$ cat config.mk
export PLATFORM = ihp-sg13g2
export DESIGN_NAME = bloom_cmd_initiator
export DESIGN_NICKNAME = d
export VERILOG_FILES = /design/src/rtl/bloom_cmd_initiator.sv
export SDC_FILE = /design/constraint.sdc
export NUM_CORES = 1
export LEC_CHECK = 0
export BUFFER_PORTS_ARGS = -buffer_cell sg13g2_buf_4
export CAP_MARGIN = 25
export CORE_MARGIN = 20
export CORE_UTILIZATION = 50
export CTS_CLUSTER_SIZE = 8
export DETAILED_ROUTE_END_ITERATION = 8
export PLACE_DENSITY = 0.74
export SYNTH_ARGS = -nofsm -noshare
export SYNTH_HDL_FRONTEND = slang
export SYNTH_SLANG_ARGS = --single-unit
$ cat constraint.sdc
create_clock -name clk -period 3.2 [get_ports clk]
set_input_delay 0.64 -clock clk [delete_from_list [all_inputs] [get_ports clk]]
set_output_delay 0.64 -clock clk [all_outputs]
set_load 0.01 [all_outputs]
$ cat src/rtl/bloom_cmd_initiator.sv
// Initiator for the bloom filter start/done interface: takes one command at a time,
// drives the filter pins, and returns a registered response with timeout and saturating stats.
module bloom_cmd_initiator #(
  parameter int KEY_W   = 32,
  parameter int TIMEOUT = 8,
  parameter int CNT_W   = 16
) (
  input  logic             clk,
  input  logic             rst,
  input  logic             cmd_valid,
  output logic             cmd_ready,
  input  logic             cmd_op,
  input  logic             cmd_clear,
  input  logic [KEY_W-1:0] cmd_key,
  output logic             rsp_valid,
  input  logic             rsp_ready,
  output logic             rsp_op,
  output logic             rsp_clear,
  output logic [KEY_W-1:0] rsp_key,
  output logic             rsp_hit,
  output logic             rsp_err,
  output logic             bf_start,
  output logic             bf_op_insert,
  output logic             bf_clear_all,
  output logic [KEY_W-1:0] bf_key,
  input  logic             bf_busy,
  input  logic             bf_done,
  input  logic             bf_hit,
  input  logic             stat_clr,
  output logic [CNT_W-1:0] stat_inserts,
  output logic [CNT_W-1:0] stat_queries,
  output logic [CNT_W-1:0] stat_hits,
  output logic [CNT_W-1:0] stat_timeouts
);

  localparam logic [2:0] ST_IDLE  = 3'd0;
  localparam logic [2:0] ST_ISSUE = 3'd1;
  localparam logic [2:0] ST_WAIT  = 3'd2;
  localparam logic [2:0] ST_CLEAR = 3'd3;
  localparam logic [2:0] ST_RESP  = 3'd4;

  localparam int TMR_W = $clog2(TIMEOUT);
  localparam logic [TMR_W-1:0] TMR_LAST = TMR_W'(TIMEOUT - 1);

  logic [2:0]       state_r;
  logic [2:0]       state_nxt_s;
  logic             op_r;
  logic [KEY_W-1:0] key_r;
  logic [TMR_W-1:0] timer_r;
  logic             cmd_ready_r;
  logic             clear_all_r;
  logic             rsp_valid_r;
  logic             rsp_op_r;
  logic             rsp_clear_r;
  logic [KEY_W-1:0] rsp_key_r;
  logic             rsp_hit_r;
  logic             rsp_err_r;
  logic [CNT_W-1:0] inserts_r;
  logic [CNT_W-1:0] queries_r;
  logic [CNT_W-1:0] hits_r;
  logic [CNT_W-1:0] timeouts_r;
  logic             accept_s;
  logic             start_s;
  logic             wait_exit_s;
  logic             drive_s;

  function automatic logic [CNT_W-1:0] sat_inc(input logic [CNT_W-1:0] v);
    return (&v) ? v : v + CNT_W'(1);
  endfunction

  assign accept_s    = (state_r == ST_IDLE) && cmd_ready_r && cmd_valid;
  assign start_s     = (state_r == ST_ISSUE) && !bf_busy && !bf_done;
  assign wait_exit_s = (state_r == ST_WAIT) && (bf_done || (timer_r == TMR_LAST));
  assign drive_s     = (state_r == ST_ISSUE) || (state_r == ST_WAIT);

  // Next-state decode for the command FSM.
  always_comb begin
    state_nxt_s = state_r;
    case (state_r)
      ST_IDLE:  state_nxt_s = accept_s ? (cmd_clear ? ST_CLEAR : ST_ISSUE) : ST_IDLE;
      ST_ISSUE: state_nxt_s = start_s ? ST_WAIT : ST_ISSUE;
      ST_WAIT:  state_nxt_s = wait_exit_s ? ST_RESP : ST_WAIT;
      ST_CLEAR: state_nxt_s = ST_RESP;
      ST_RESP:  state_nxt_s = rsp_ready ? ST_IDLE : ST_RESP;
      default:  state_nxt_s = ST_IDLE;
    endcase
  end

  // FSM state, command latch, wait timer and the registered response.
  always_ff @(posedge clk) begin
    if (rst) begin
      state_r     <= ST_IDLE;
      op_r        <= 1'b0;
      key_r       <= {KEY_W{1'b0}};
      timer_r     <= {TMR_W{1'b0}};
      cmd_ready_r <= 1'b0;
      clear_all_r <= 1'b0;
      rsp_valid_r <= 1'b0;
      rsp_op_r    <= 1'b0;
      rsp_clear_r <= 1'b0;
      rsp_key_r   <= {KEY_W{1'b0}};
      rsp_hit_r   <= 1'b0;
      rsp_err_r   <= 1'b0;
    end else begin
      state_r     <= state_nxt_s;
      cmd_ready_r <= (state_nxt_s == ST_IDLE);
      clear_all_r <= (state_nxt_s == ST_CLEAR);
      if (accept_s) begin
        op_r  <= cmd_op;
        key_r <= cmd_key;
      end
      if (start_s) begin
        timer_r <= {TMR_W{1'b0}};
      end else if (state_r == ST_WAIT) begin
        timer_r <= timer_r + TMR_W'(1);
      end
      // A done on the expiry cycle still wins over the timeout.
      if (wait_exit_s) begin
        rsp_valid_r <= 1'b1;
        rsp_op_r    <= op_r;
        rsp_clear_r <= 1'b0;
        rsp_key_r   <= key_r;
        rsp_hit_r   <= bf_done & bf_hit & ~op_r;
        rsp_err_r   <= ~bf_done;
      end else if (state_r == ST_CLEAR) begin
        rsp_valid_r <= 1'b1;
        rsp_op_r    <= op_r;
        rsp_clear_r <= 1'b1;
        rsp_key_r   <= key_r;
        rsp_hit_r   <= 1'b0;
        rsp_err_r   <= 1'b0;
      end else if ((state_r == ST_RESP) && rsp_ready) begin
        rsp_valid_r <= 1'b0;
      end
    end
  end

  // Saturating statistics; stat_clr takes priority over any increment.
  always_ff @(posedge clk) begin
    if (rst || stat_clr) begin
      inserts_r  <= {CNT_W{1'b0}};
      queries_r  <= {CNT_W{1'b0}};
      hits_r     <= {CNT_W{1'b0}};
      timeouts_r <= {CNT_W{1'b0}};
    end else if (wait_exit_s) begin
      if (!bf_done) begin
        timeouts_r <= sat_inc(timeouts_r);
      end else if (op_r) begin
        inserts_r <= sat_inc(inserts_r);
      end else begin
        queries_r <= sat_inc(queries_r);
        if (bf_hit) begin
          hits_r <= sat_inc(hits_r);
        end
      end
    end
  end

  assign cmd_ready     = cmd_ready_r;
  assign rsp_valid     = rsp_valid_r;
  assign rsp_op        = rsp_op_r;
  assign rsp_clear     = rsp_clear_r;
  assign rsp_key       = rsp_key_r;
  assign rsp_hit       = rsp_hit_r;
  assign rsp_err       = rsp_err_r;
  assign bf_start      = start_s;
  assign bf_clear_all  = clear_all_r;
  assign bf_op_insert  = drive_s ? op_r : 1'b0;
  assign bf_key        = drive_s ? key_r : {KEY_W{1'b0}};
  assign stat_inserts  = inserts_r;
  assign stat_queries  = queries_r;
  assign stat_hits     = hits_r;
  assign stat_timeouts = timeouts_r;

endmodule

==> Yosys cells after proc, flatten, opt, wreduce, memory -nomap -nowiden <==
Index checks and enable logic that the tools add are counted.
{ "word_totals": {"ff_bits": 142, "input_bits": 42, "output_inout_bits": 137, "wordCells": 78} }
{ "op_classes": {"add_sub_neg": 5, "n_eq_ne": 6, "mux": 18, "bitwise": 8, "reduce_logical": 25} }
{ "op_table": {"columns": ["op", "n"], "rows": [
  ["two-way mux 32 bit", 3],
  ["adder 16 x 1 -> 16 bit (second input constant)", 4],
  ["AND reduction 16 bit", 4],
  ["case mux 3 bit (5 select lines)", 1],
  ["equality test 3 x 2 -> 1 bit (second input constant)", 3],
  ["two-way mux 1 bit", 9],
  ["AND reduction 4 bit", 2],
  ["equality test 3 bit (second input constant)", 2],
  ["logical AND 1 bit", 6],
  ["zero test 3 bit", 2],
  ["two-way mux 2 bit", 3],
  ["two-way mux 3 bit", 2],
  ["NOT 1 bit", 6],
  ["AND reduction 5 bit", 1],
  ["OR reduction 2 bit", 2],
  ["adder 3 x 1 -> 3 bit (second input constant)", 1],
  ["equality test 3 x 1 -> 1 bit (second input constant)", 1],
  ["logical OR 1 bit", 3],
  ["AND reduction 3 bit", 1],
  ["nonzero test 3 bit", 1],
  ["bitwise AND 1 bit", 2],
  ["zero test 1 bit", 2],
  ["nonzero test 2 bit", 1]
]} }

==> Logic depth before layout (Yosys ltp) <==
Gate-level depths: netlist of the first run.
{ "logic_depth": {"word_depth": 6, "mapped_depth": 8, "depth_no_buf": 5} }

==> Worst setup path after synthesis of the first run <==
No wires, ideal clock.
{ "synth_path": {"path_kind": "reg2out", "from": "register state_r[2]", "to": "output port bf_key[10]", "t_arrival_ns": 0.998, "required_ns": 2.560, "setup_slack_ns": 1.562, "stages_incl_launch_ff": 9, "path_buffers": 4, "path_cell_list": "dfrbpq_1 -> buf_4 -> nand2b_1 -> buf_2 -> nor2_1 -> or2_1 -> buf_1 -> buf_2 -> and2_1"} }
{ "synth_between": {"elab_chain_cells": 3, "elab_cells_between_ends": 4, "cone_classes": "eq/ne (2); mux (1); reduce/logical (1)"} }
{ "synth_lines": {"columns": ["item", "line_no", "text"], "rows": [
  ["start: declaration", "45", "logic [2:0] state_r;"],
  ["start signal: assignment", "105", "state_r <= state_nxt_s;"],
  ["equality test 3 x 1 -> 1 bit or equality test 3 x 2 -> 1 bit (tied branches)", "74", "assign drive_s = (state_r == ST_ISSUE) || (state_r == ST_WAIT);"],
  ["logical OR 1 bit (*)", "74", null],
  ["two-way mux 32 bit (*)", "169", "assign bf_key = drive_s ? key_r : {KEY_W{1'b0}};"],
  ["end: declaration", "25", "output logic [KEY_W-1:0] bf_key,"]
]} }
Every way passes the cells marked *; elsewhere a longest branch is shown, timed or not.

==> Worst setup path in the final report of the first run <==
{ "layout_path": {"from": "register state_r[2]", "to": "output port bf_key[1]"} }
The elaborated chain is that of the path after synthesis.

==> results.sh, run 1 <==
export IMPL_status="complete, but fails checks"
export IMPL_violations="max-fanout violations"
export IMPL_final_common_cell="buf_4"
export IMPL_drive_gt1_share_pct=20.8
export IMPL_grt_total_usage_pct=9.12
export IMPL_final_cell_count_no_fill=1142
export IMPL_ios=179
export IMPL_die_h_um=199
export IMPL_cts_tree="done"
export IMPL_antenna_left=0
export IMPL_drv_slew=0
export IMPL_port_buffer_count=178
export IMPL_max_freq_ghz=0.374
export IMPL_drt_iter0_markers=309
export IMPL_max_slew_margin_pct=81.2
export IMPL_power_total_mw=4.77
export IMPL_final_util_pct=72.0
export IMPL_synth_seq_area_share_pct=55.2
export IMPL_insertion_delay_ps=370
export IMPL_syn_area_per_cell_um2=16.4
export IMPL_vias=6063
export IMPL_crit_path_cell_trace="nand2b_1 > nor2_1 > or2_1 > buf_2 > buf_1 > buf_1 > and2_1 > buf_4"
export IMPL_crit_path_end_kind="output pin"
export IMPL_vdd_ir_drop_max_uv=8310
export IMPL_final_min_clock_period_ps=2670
export IMPL_synth_warnings=1
export IMPL_p_leak_nw=547
export IMPL_cp_buffers_inverters=4
export IMPL_num_nets_final=1172
export IMPL_placed_cells=1079
export IMPL_clk_transition_reported_paths_ps=30
export IMPL_p_per_area_nw_per_um2=270
export IMPL_syn_cell_area_um2=12600
export IMPL_crit_type="reg2out"
export IMPL_route_detailed_drc=0
export IMPL_taps=0
export IMPL_critical_path_max_stage_delay_ps=260
export IMPL_final_period_utilization_pct=83.5
export IMPL_root_buffer="buf_8"
export IMPL_fin_setup_tns_ps=0
export IMPL_clock_sinks=142
export IMPL_cts_max_path_buffers=3
export IMPL_cp_top_family="simple AND/OR/NAND/NOR gates"
export IMPL_place_hpwl_mm=20.9
export IMPL_synthCells=769
export IMPL_start_util_pct=51.3
export IMPL_hold_buffers=0
export IMPL_cts_setup_buffers=0
export IMPL_synthFlopType="dfrbpq_1"
export IMPL_fanout_violations=1
export IMPL_layout_common_cells="buf_4 (178), nand2_1 (150), dfrbpq_1 (142), tiehi (142), a21oi_1 (103)"
export IMPL_finalSetupViolCount=0
export IMPL_finalHoldViolCount=0
export IMPL_wl_per_cell_um=23.3
export IMPL_start_kind="register"
export IMPL_min_path_type="reg2reg"
export IMPL_worstMarginPinSlew_ps=471
export IMPL_yosysUniqueCellTypes=32
export IMPL_cpMostUsedCell="buf_1"
export IMPL_crit_arrival_ps=2030
export IMPL_grt_pass1_vias=6172
export IMPL_pre_cts_ws_ps=913
export IMPL_grt_pass1_wl_mm=41.4
export IMPL_fillers=1182
export IMPL_cp_required_ps=2560
export IMPL_grt_overflow_total=0
export IMPL_rsz0062_at_grt="false"
export IMPL_firstDrtPassIters=4
export IMPL_synth_seq_cells=142
export IMPL_hold_ws_ps=297
export IMPL_diodes=0
export IMPL_numCtsBuffers=49
export IMPL_vias_per_cell=5.31
export IMPL_die_area_um2=39500
export IMPL_slowest_stage="nand2b_1"
export IMPL_drt_total_wl_mm=26.6
export IMPL_layout_setup_ws_ps=528
export IMPL_dpl_cell_area_um2=16100
export IMPL_fin_area_um2=17700
export IMPL_place_gp_congestion=0.552
export IMPL_grt_max_degree=17
export IMPL_area_growth_pct=40.3
export IMPL_core_area_um2=24500
export IMPL_antenna_found_initial=0
export IMPL_rows=41
export IMPL_die_w_um=199
export IMPL_fin_skew_ps=7.55
export IMPL_cts_resized_gates=0
export IMPL_path_max_fanout=8
export IMPL_cap_violations=0
export IMPL_cts_htree_levels=5
-- per-layer routing --
| layer | up-vias | part of all wire, % | GRT usage, % | wire (um) |
|---|---|---|---|---|
| Metal2 | 2728 | 55 | 23.4 | 14700 |
| Metal5 | - | 0 | 0 | 0 |
| Metal3 | 47 | 44 | 14.1 | 11600 |
| Metal4 | 0 | 0.91 | 0 | 243 |
| Metal1 | 3288 | - | - | - |
-- Yosys cell counts, types with 2 or more instances --
cell / n / area [um2]
and3_1: 11 / 140
or3_1: 6 / 76.2
and4_1: 8 / 116
xor2_1: 4 / 58.1
or4_1: 2 / 29.0
nand2b_1: 5 / 45.4
nor3_1: 31 / 281
or2_1: 4 / 36.3
buf_4: 2 / 29.0
nand3b_1: 3 / 38.1
nand3_1: 22 / 200
buf_1: 43 / 312
dfrbpq_1: 142 / 6960
a21o_1: 3 / 38.1
nor4_1: 12 / 131
a221oi_1: 2 / 29.0
inv_1: 20 / 109
nand4_1: 18 / 196
xnor2_1: 24 / 348
a21oi_1: 103 / 934
nor2b_1: 11 / 99.8
nand2_1: 150 / 1090
and2_1: 52 / 472
o21ai_1: 15 / 136
nor4_2: 4 / 87.1
buf_2: 10 / 90.7
nor2_1: 54 / 392
nor3_2: 4 / 65.3
-- tightest hold or removal path, cell delays in order, from the launching register on --
cell      delay [ps]
dfrbpq_1         170
nand2_1           30
a21oi_1           50
-- final cells by class --
cell class	instances	area, um2	share of cell area [%]
repair buffers	225	2930	16.6
inverters	20	109	0.616
clock buffers	49	1500	8.51
clock inverters	14	76.2	0.431
flip-flops and latches	142	6960	39.4
tie cells	142	1030	5.83
multi-input cells	550	5070	28.7
-- kinds of logic (layout without fill, tap and decap cells) --
group                     Yosys count  count (layout)  synth area share (%)
and+or+nand+nor                   398             398                  27.8
DFF                               142             142                  55.2
AOI/OAI and AO/OA                 123             123                  9.03
buffers and inverters              76             308                  4.48
xor gates and xnor gates           28              28                  3.23
other                               1             142                0.0576
muxes                               1               1                 0.144
-- registers in the layout, indices dropped and copies added, names as in the netlist, 3 cells and up --
name and cells:
key_r 32, rsp_key 32, stat_hits 16, stat_inserts 16, stat_queries 16, stat_timeouts 16, state_r 3, timer_r 3
-- power by group --
group / switching, mW / total (mW) / internal (mW)
logic: 0.109 / 0.176 / 0.0669
registers: 0.0172 / 2.47 / 2.45
clock network: 0.636 / 2.13 / 1.49
total: 0.762 / 4.77 / 4.01
-- worst paths after layout --
path | startpoint | endpoint | slack, ps | cells after the start
max | state_r[2] | bf_key[1] | 530 | 8
min | rsp_key[30] | rsp_key[30] | 300 | 2
max reg2reg | timer_r[0] | rsp_key[2] | 1610 | 8
min reg2reg | rsp_key[30] | rsp_key[30] | 300 | 2
(Power assumes the default switching activity.)
==> run 2, diff against run 1 <==
==> constraint.sdc (replaced) <==
create_clock -name clk -period 2.6 [get_ports clk]
set_input_delay 0.52 -clock clk [delete_from_list [all_inputs] [get_ports clk]]
set_output_delay 0.52 -clock clk [all_outputs]
set_load 0.01 [all_outputs]
==> results.sh, run 2 (synthesis gave the netlist of run 1 again) <==
export IMPL_status="complete, but fails checks"
export IMPL_violations="max-fanout violations"
export IMPL_grt_pass1_wl_mm=42.7
export IMPL_grt_pass1_vias=6377
export IMPL_p_per_area_nw_per_um2=333
export IMPL_antenna_found_initial=0
export IMPL_max_freq_ghz=0.431
export IMPL_crit_path_cell_trace="nand2b_2 > nor2_1 > or2_1 > buf_1 > buf_1 > and2_1 > buf_4"
export IMPL_p_leak_nw=547
export IMPL_crit_type="reg2out"
export IMPL_cpMostUsedCell="buf_1"
export IMPL_antenna_left=0
export IMPL_cts_max_path_buffers=3
export IMPL_wl_per_cell_um=23.9
export IMPL_cp_top_family="simple AND/OR/NAND/NOR gates"
export IMPL_crit_arrival_ps=1800
export IMPL_layout_common_cells="buf_4 (178), nand2_1 (150), dfrbpq_1 (142), tiehi (142), a21oi_1 (103)"
export IMPL_final_common_cell="buf_4"
export IMPL_fin_skew_ps=5.56
export IMPL_rows=41
export IMPL_cap_violations=0
export IMPL_start_kind="register"
export IMPL_finalHoldViolCount=0
export IMPL_final_period_utilization_pct=89.2
export IMPL_place_hpwl_mm=21.5
export IMPL_grt_max_degree=17
export IMPL_cp_required_ps=2080
export IMPL_fillers=1180
export IMPL_port_buffer_count=178
export IMPL_critical_path_max_stage_delay_ps=220
export IMPL_die_area_um2=39500
export IMPL_drive_gt1_share_pct=20.8
export IMPL_final_min_clock_period_ps=2320
export IMPL_grt_overflow_total=0
export IMPL_place_gp_congestion=0.554
export IMPL_worstMarginPinSlew_ps=459
export IMPL_die_h_um=199
export IMPL_max_slew_margin_pct=81.7
export IMPL_num_nets_final=1172
export IMPL_drt_total_wl_mm=27.3
export IMPL_die_w_um=199
export IMPL_firstDrtPassIters=4
export IMPL_clk_transition_reported_paths_ps=30
export IMPL_dpl_cell_area_um2=16100
export IMPL_taps=0
export IMPL_clock_sinks=142
export IMPL_cts_htree_levels=5
export IMPL_drv_slew=0
export IMPL_insertion_delay_ps=370
export IMPL_vias=6080
export IMPL_slowest_stage="dfrbpq_1"
export IMPL_fin_area_um2=17700
export IMPL_area_growth_pct=40.3
export IMPL_min_path_type="reg2reg"
export IMPL_numCtsBuffers=49
export IMPL_finalSetupViolCount=0
export IMPL_fin_setup_tns_ps=0
export IMPL_core_area_um2=24500
export IMPL_start_util_pct=51.3
export IMPL_cp_buffers_inverters=3
export IMPL_ios=179
export IMPL_rsz0062_at_grt="false"
export IMPL_hold_buffers=0
export IMPL_vias_per_cell=5.32
export IMPL_route_detailed_drc=0
export IMPL_root_buffer="buf_8"
export IMPL_drt_iter0_markers=302
export IMPL_grt_total_usage_pct=9.38
export IMPL_diodes=0
export IMPL_cts_setup_buffers=0
export IMPL_vdd_ir_drop_max_uv=9720
export IMPL_crit_path_end_kind="output pin"
export IMPL_fanout_violations=1
export IMPL_path_max_fanout=8
export IMPL_cts_tree="done"
==> run 2: cell count changes in the layout (fill, tap and decap cells not counted) <==
| cell | previous run | this run |
|---|---|---|
| nand2b_2 | 0 | 1 |
| nand2b_1 | 5 | 4 |
==> run 2: worst register-to-register path, delay by kind of cell (launching register included) <==
kind / cells / stage delay [ps]
AND/OR/NAND/NOR: 4 / 1150
flip-flops: 1 / 210
AO/OA/AOI/OAI: 1 / 150
==> run 2: final timing paths <==
kind          startpoint             to  slack [ps]  depth (start not counted)
max           state_r[2]     bf_key[20]         280                          7
min          rsp_key[13]    rsp_key[13]         300                          2
max reg2reg   state_r[1]  stat_hits[14]         970                          5
min reg2reg  rsp_key[13]    rsp_key[13]         300                          2
==> run 2: metrics by stage <==
step | std cells | total power, mW | utilization (%) | setup WS (ps) | hold slack, ps
after floorplan | 910 | 3.18 | - | 1080 | 282
after global placement | 1079 | 3.27 | 65.5 | 593 | 289
after detailed placement | 1079 | 3.28 | 65.5 | 544 | 293
after CTS | 1142 | 5.90 | 72.0 | 150 | 297
after global routing | 1142 | 6.04 | 72.0 | 109 | 303
final | 1142 | 5.88 | 72.0 | 280 | 298
==> run 2: area by class of cell <==
cell class / count / area, um2 / share of cell area [%]
sequential: 142 / 6960 / 39.4
multi-input combinational: 550 / 5070 / 28.7
timing repair buffer: 225 / 2930 / 16.6
clock buffer: 49 / 1500 / 8.51
tie: 142 / 1030 / 5.83
inverter: 20 / 109 / 0.616
clock inverter: 14 / 76.2 / 0.431
==> run 2: where the power goes <==
part	switching, mW	internal [mW]
clock network	0.786	1.84
logic	0.135	0.0827
registers	0.0226	3.01
total	0.944	4.93
==> run 2: routing by layer <==
metal   wire (um)  GRT usage [%]  up-vias  share of wire [%]
Metal1          -              -     3281                  -
Metal5          0              0        -                  0
Metal4        532              0        0                1.9
Metal3      11800           14.5       71                 43
Metal2      15000           24.1     2728                 55
==> run 2: what timing repair did <==
item	in CTS	in global routing
hold endpoints to repair	0	0
resized for setup	0	1
endpoints found under the setup margin	0	2
==> run 3, diff against run 2 <==
--- a/config.mk
+++ b/config.mk
@@ -8,10 +8,10 @@
 export BUFFER_PORTS_ARGS = -buffer_cell sg13g2_buf_4
 export CAP_MARGIN = 25
 export CORE_MARGIN = 20
-export CORE_UTILIZATION = 50
+export CORE_UTILIZATION = 49
 export CTS_CLUSTER_SIZE = 8
 export DETAILED_ROUTE_END_ITERATION = 8
-export PLACE_DENSITY = 0.74
+export PLACE_DENSITY = 0.76
 export SYNTH_ARGS = -nofsm -noshare
 export SYNTH_HDL_FRONTEND = slang
 export SYNTH_SLANG_ARGS = --single-unit
==> constraint.sdc (replaced) <==
create_clock -name clk -period 1.9 [get_ports clk]
set_input_delay 0.38 -clock clk [delete_from_list [all_inputs] [get_ports clk]]
set_output_delay 0.38 -clock clk [all_outputs]
set_load 0.01 [all_outputs]
==> results.sh, run 3 (synthesis gave the netlist of run 1 again) <==
export IMPL_status="complete, but fails checks"
export IMPL_violations="max-fanout violations"
export IMPL_numCtsBuffers=49
export IMPL_grt_max_degree=17
export IMPL_wl_per_cell_um=23.6
export IMPL_fin_skew_ps=4.24
export IMPL_final_min_clock_period_ps=1800
export IMPL_max_slew_margin_pct=81.7
export IMPL_swShare_pct=16.2
export IMPL_root_buffer="buf_8"
export IMPL_grt_pass1_vias=6180
export IMPL_wl_metal4_um=916
export IMPL_power_total_mw=8.06
export IMPL_place_hpwl_mm=21.1
export IMPL_start_kind="register"
export IMPL_layout_common_cells="buf_4 (179), nand2_1 (150), dfrbpq_1 (142), tiehi (142), a21oi_1 (103)"
export IMPL_finalHoldViolCount=0
export IMPL_p_leak_nw=563
export IMPL_hold_buffers=0
export IMPL_die_w_um=200
export IMPL_vias=6049
export IMPL_die_area_um2=40100
export IMPL_power_share_clock_pct=44.7
export IMPL_vdd_ir_drop_max_uv=8580
export IMPL_rows=41
export IMPL_fanout_violations=1
export IMPL_final_common_cell="buf_4"
export IMPL_endpoint="bf_op_insert"
export IMPL_internal_power_mw=6.76
export IMPL_fillers=1173
export IMPL_clock_sinks=142
export IMPL_final_period_utilization_pct=94.7
export IMPL_drt_total_wl_mm=27.1
export IMPL_crit_path_end_kind="output pin"
export IMPL_firstDrtPassIters=4
export IMPL_multi_input_area_um2=5080
export IMPL_combinationalPowerShare_pct=3.8
export IMPL_worstMarginPinSlew_ps=460
export IMPL_vias_per_cell=5.26
export IMPL_grt_total_usage_pct=9.10
export IMPL_start_util_pct=50.8
export IMPL_finalSetupViolCount=0
export IMPL_route_detailed_drc=0
export IMPL_p_per_area_nw_per_um2=454
export IMPL_max_freq_ghz=0.556
export IMPL_seq_area_um2=6960
export IMPL_cts_tree="done"
export IMPL_num_nets_final=1180
export IMPL_cts_htree_levels=5
export IMPL_reg2reg_to="stat_hits[11]"
export IMPL_antenna_left=0
export IMPL_cap_violations=0
export IMPL_cp_required_ps=1520
export IMPL_clk_transition_reported_paths_ps=30
export IMPL_grt_pass1_wl_mm=41.7
export IMPL_grt_overflow_total=0
export IMPL_drive_gt1_share_pct=21.2
export IMPL_port_buffer_count=178
export IMPL_rsz0062_at_grt="false"
export IMPL_crit_arrival_ps=1420
export IMPL_diodes=0
export IMPL_hold_ws_ps=168
export IMPL_drt_iter0_markers=349
export IMPL_area_growth_pct=40.9
export IMPL_core_area_um2=24800
export IMPL_antenna_found_initial=0
export IMPL_die_h_um=200
export IMPL_place_gp_congestion=0.542
export IMPL_drv_slew=0
export IMPL_rr_worst_depth=7
export IMPL_cts_max_path_buffers=3
export IMPL_crit_type="reg2out"
export IMPL_taps=0
export IMPL_fin_setup_tns_ps=0
export IMPL_setup_worst_path_start="state_r[0]"
export IMPL_crit_path_cell_trace="inv_1 > nor3_2 > or2_2 > buf_1 > and2_1 > buf_4"
export IMPL_route_metal3_wl_mm=11.3
export IMPL_min_path_type="in2reg"
export IMPL_r2r_start="state_r[1]"
export IMPL_ios=179
export IMPL_power_net_switching_mw=1.30
export IMPL_timing_reg2reg_setup_slack_ps=350
export IMPL_slowest_stage="dfrbpq_1"
export IMPL_path_max_fanout=8
export IMPL_critical_path_max_stage_delay_ps=260
export IMPL_seq_power_share_pct=51.5
export IMPL_wl_metal2_mm=14.9
export IMPL_insertion_delay_ps=370
## run 3: area by class of cell
| type | count | share of cell area (%) |
|---|---|---|
| clock buffer | 49 | 8.47 |
| clock inverter | 14 | 0.429 |
| inverter | 20 | 0.613 |
| multi-input combinational | 550 | 28.6 |
| sequential | 142 | 39.2 |
| tie | 142 | 5.81 |
| timing repair buffer | 233 | 16.9 |
## run 3: what timing repair did
item | in CTS | in global routing
pin swaps | 1 | 1
endpoints found under the setup margin | 32 | 32
setup buffers | 1 | 0
gates resized for setup | 4 | 1
## run 3: critical path, delay by kind of cell (launching register included)
family	cells	cell delay, ps
flops	1	260
buf+inv	3	340
simple gates	3	460
## run 3: power by group through the flow
stage                     Clock [mW]  Combinational (mW)  Sequential, mW
after floorplan                    0               0.174            4.18
after global placement             0               0.295            4.19
after detailed placement           0               0.300            4.19
after CTS                       3.64               0.305            4.15
after global routing            3.79               0.344            4.16
final                           3.60               0.306            4.15
## run 3: worst min-delay path by stage
stage	startpoint	endpoint	slack, ps	cells past startpoint
after floorplan	key_r[0]	rsp_key[0]	280	2
after global placement	rsp_key[18]	rsp_key[18]	290	2
after detailed placement	rsp_key[12]	rsp_key[12]	290	2
after CTS	rst	rsp_clear	150	2
after global routing	rst	rsp_clear	150	2
final	rst	rsp_clear	170	2
## run 3: metal layers
| metal | GRT usage (%) | share of wire (%) |
|---|---|---|
| Metal3 | 13.6 | 42 |
| Metal4 | 0.111 | 3.4 |
| Metal2 | 23.8 | 55 |
| Metal5 | 0 | 0 |
## run 3: through the flow
stage	instance area [um2]	worst slack (ps)	util (%)	std cells
2_1_floorplan	13600	522	-	910
3_3_place_gp	16200	326	65.2	1086
3_5_place_dp	16200	261	65.2	1086
4_1_cts	17700	13.8	71.6	1150
5_1_grt	17800	7.40	71.7	1150
6_report	17800	100	71.7	1150
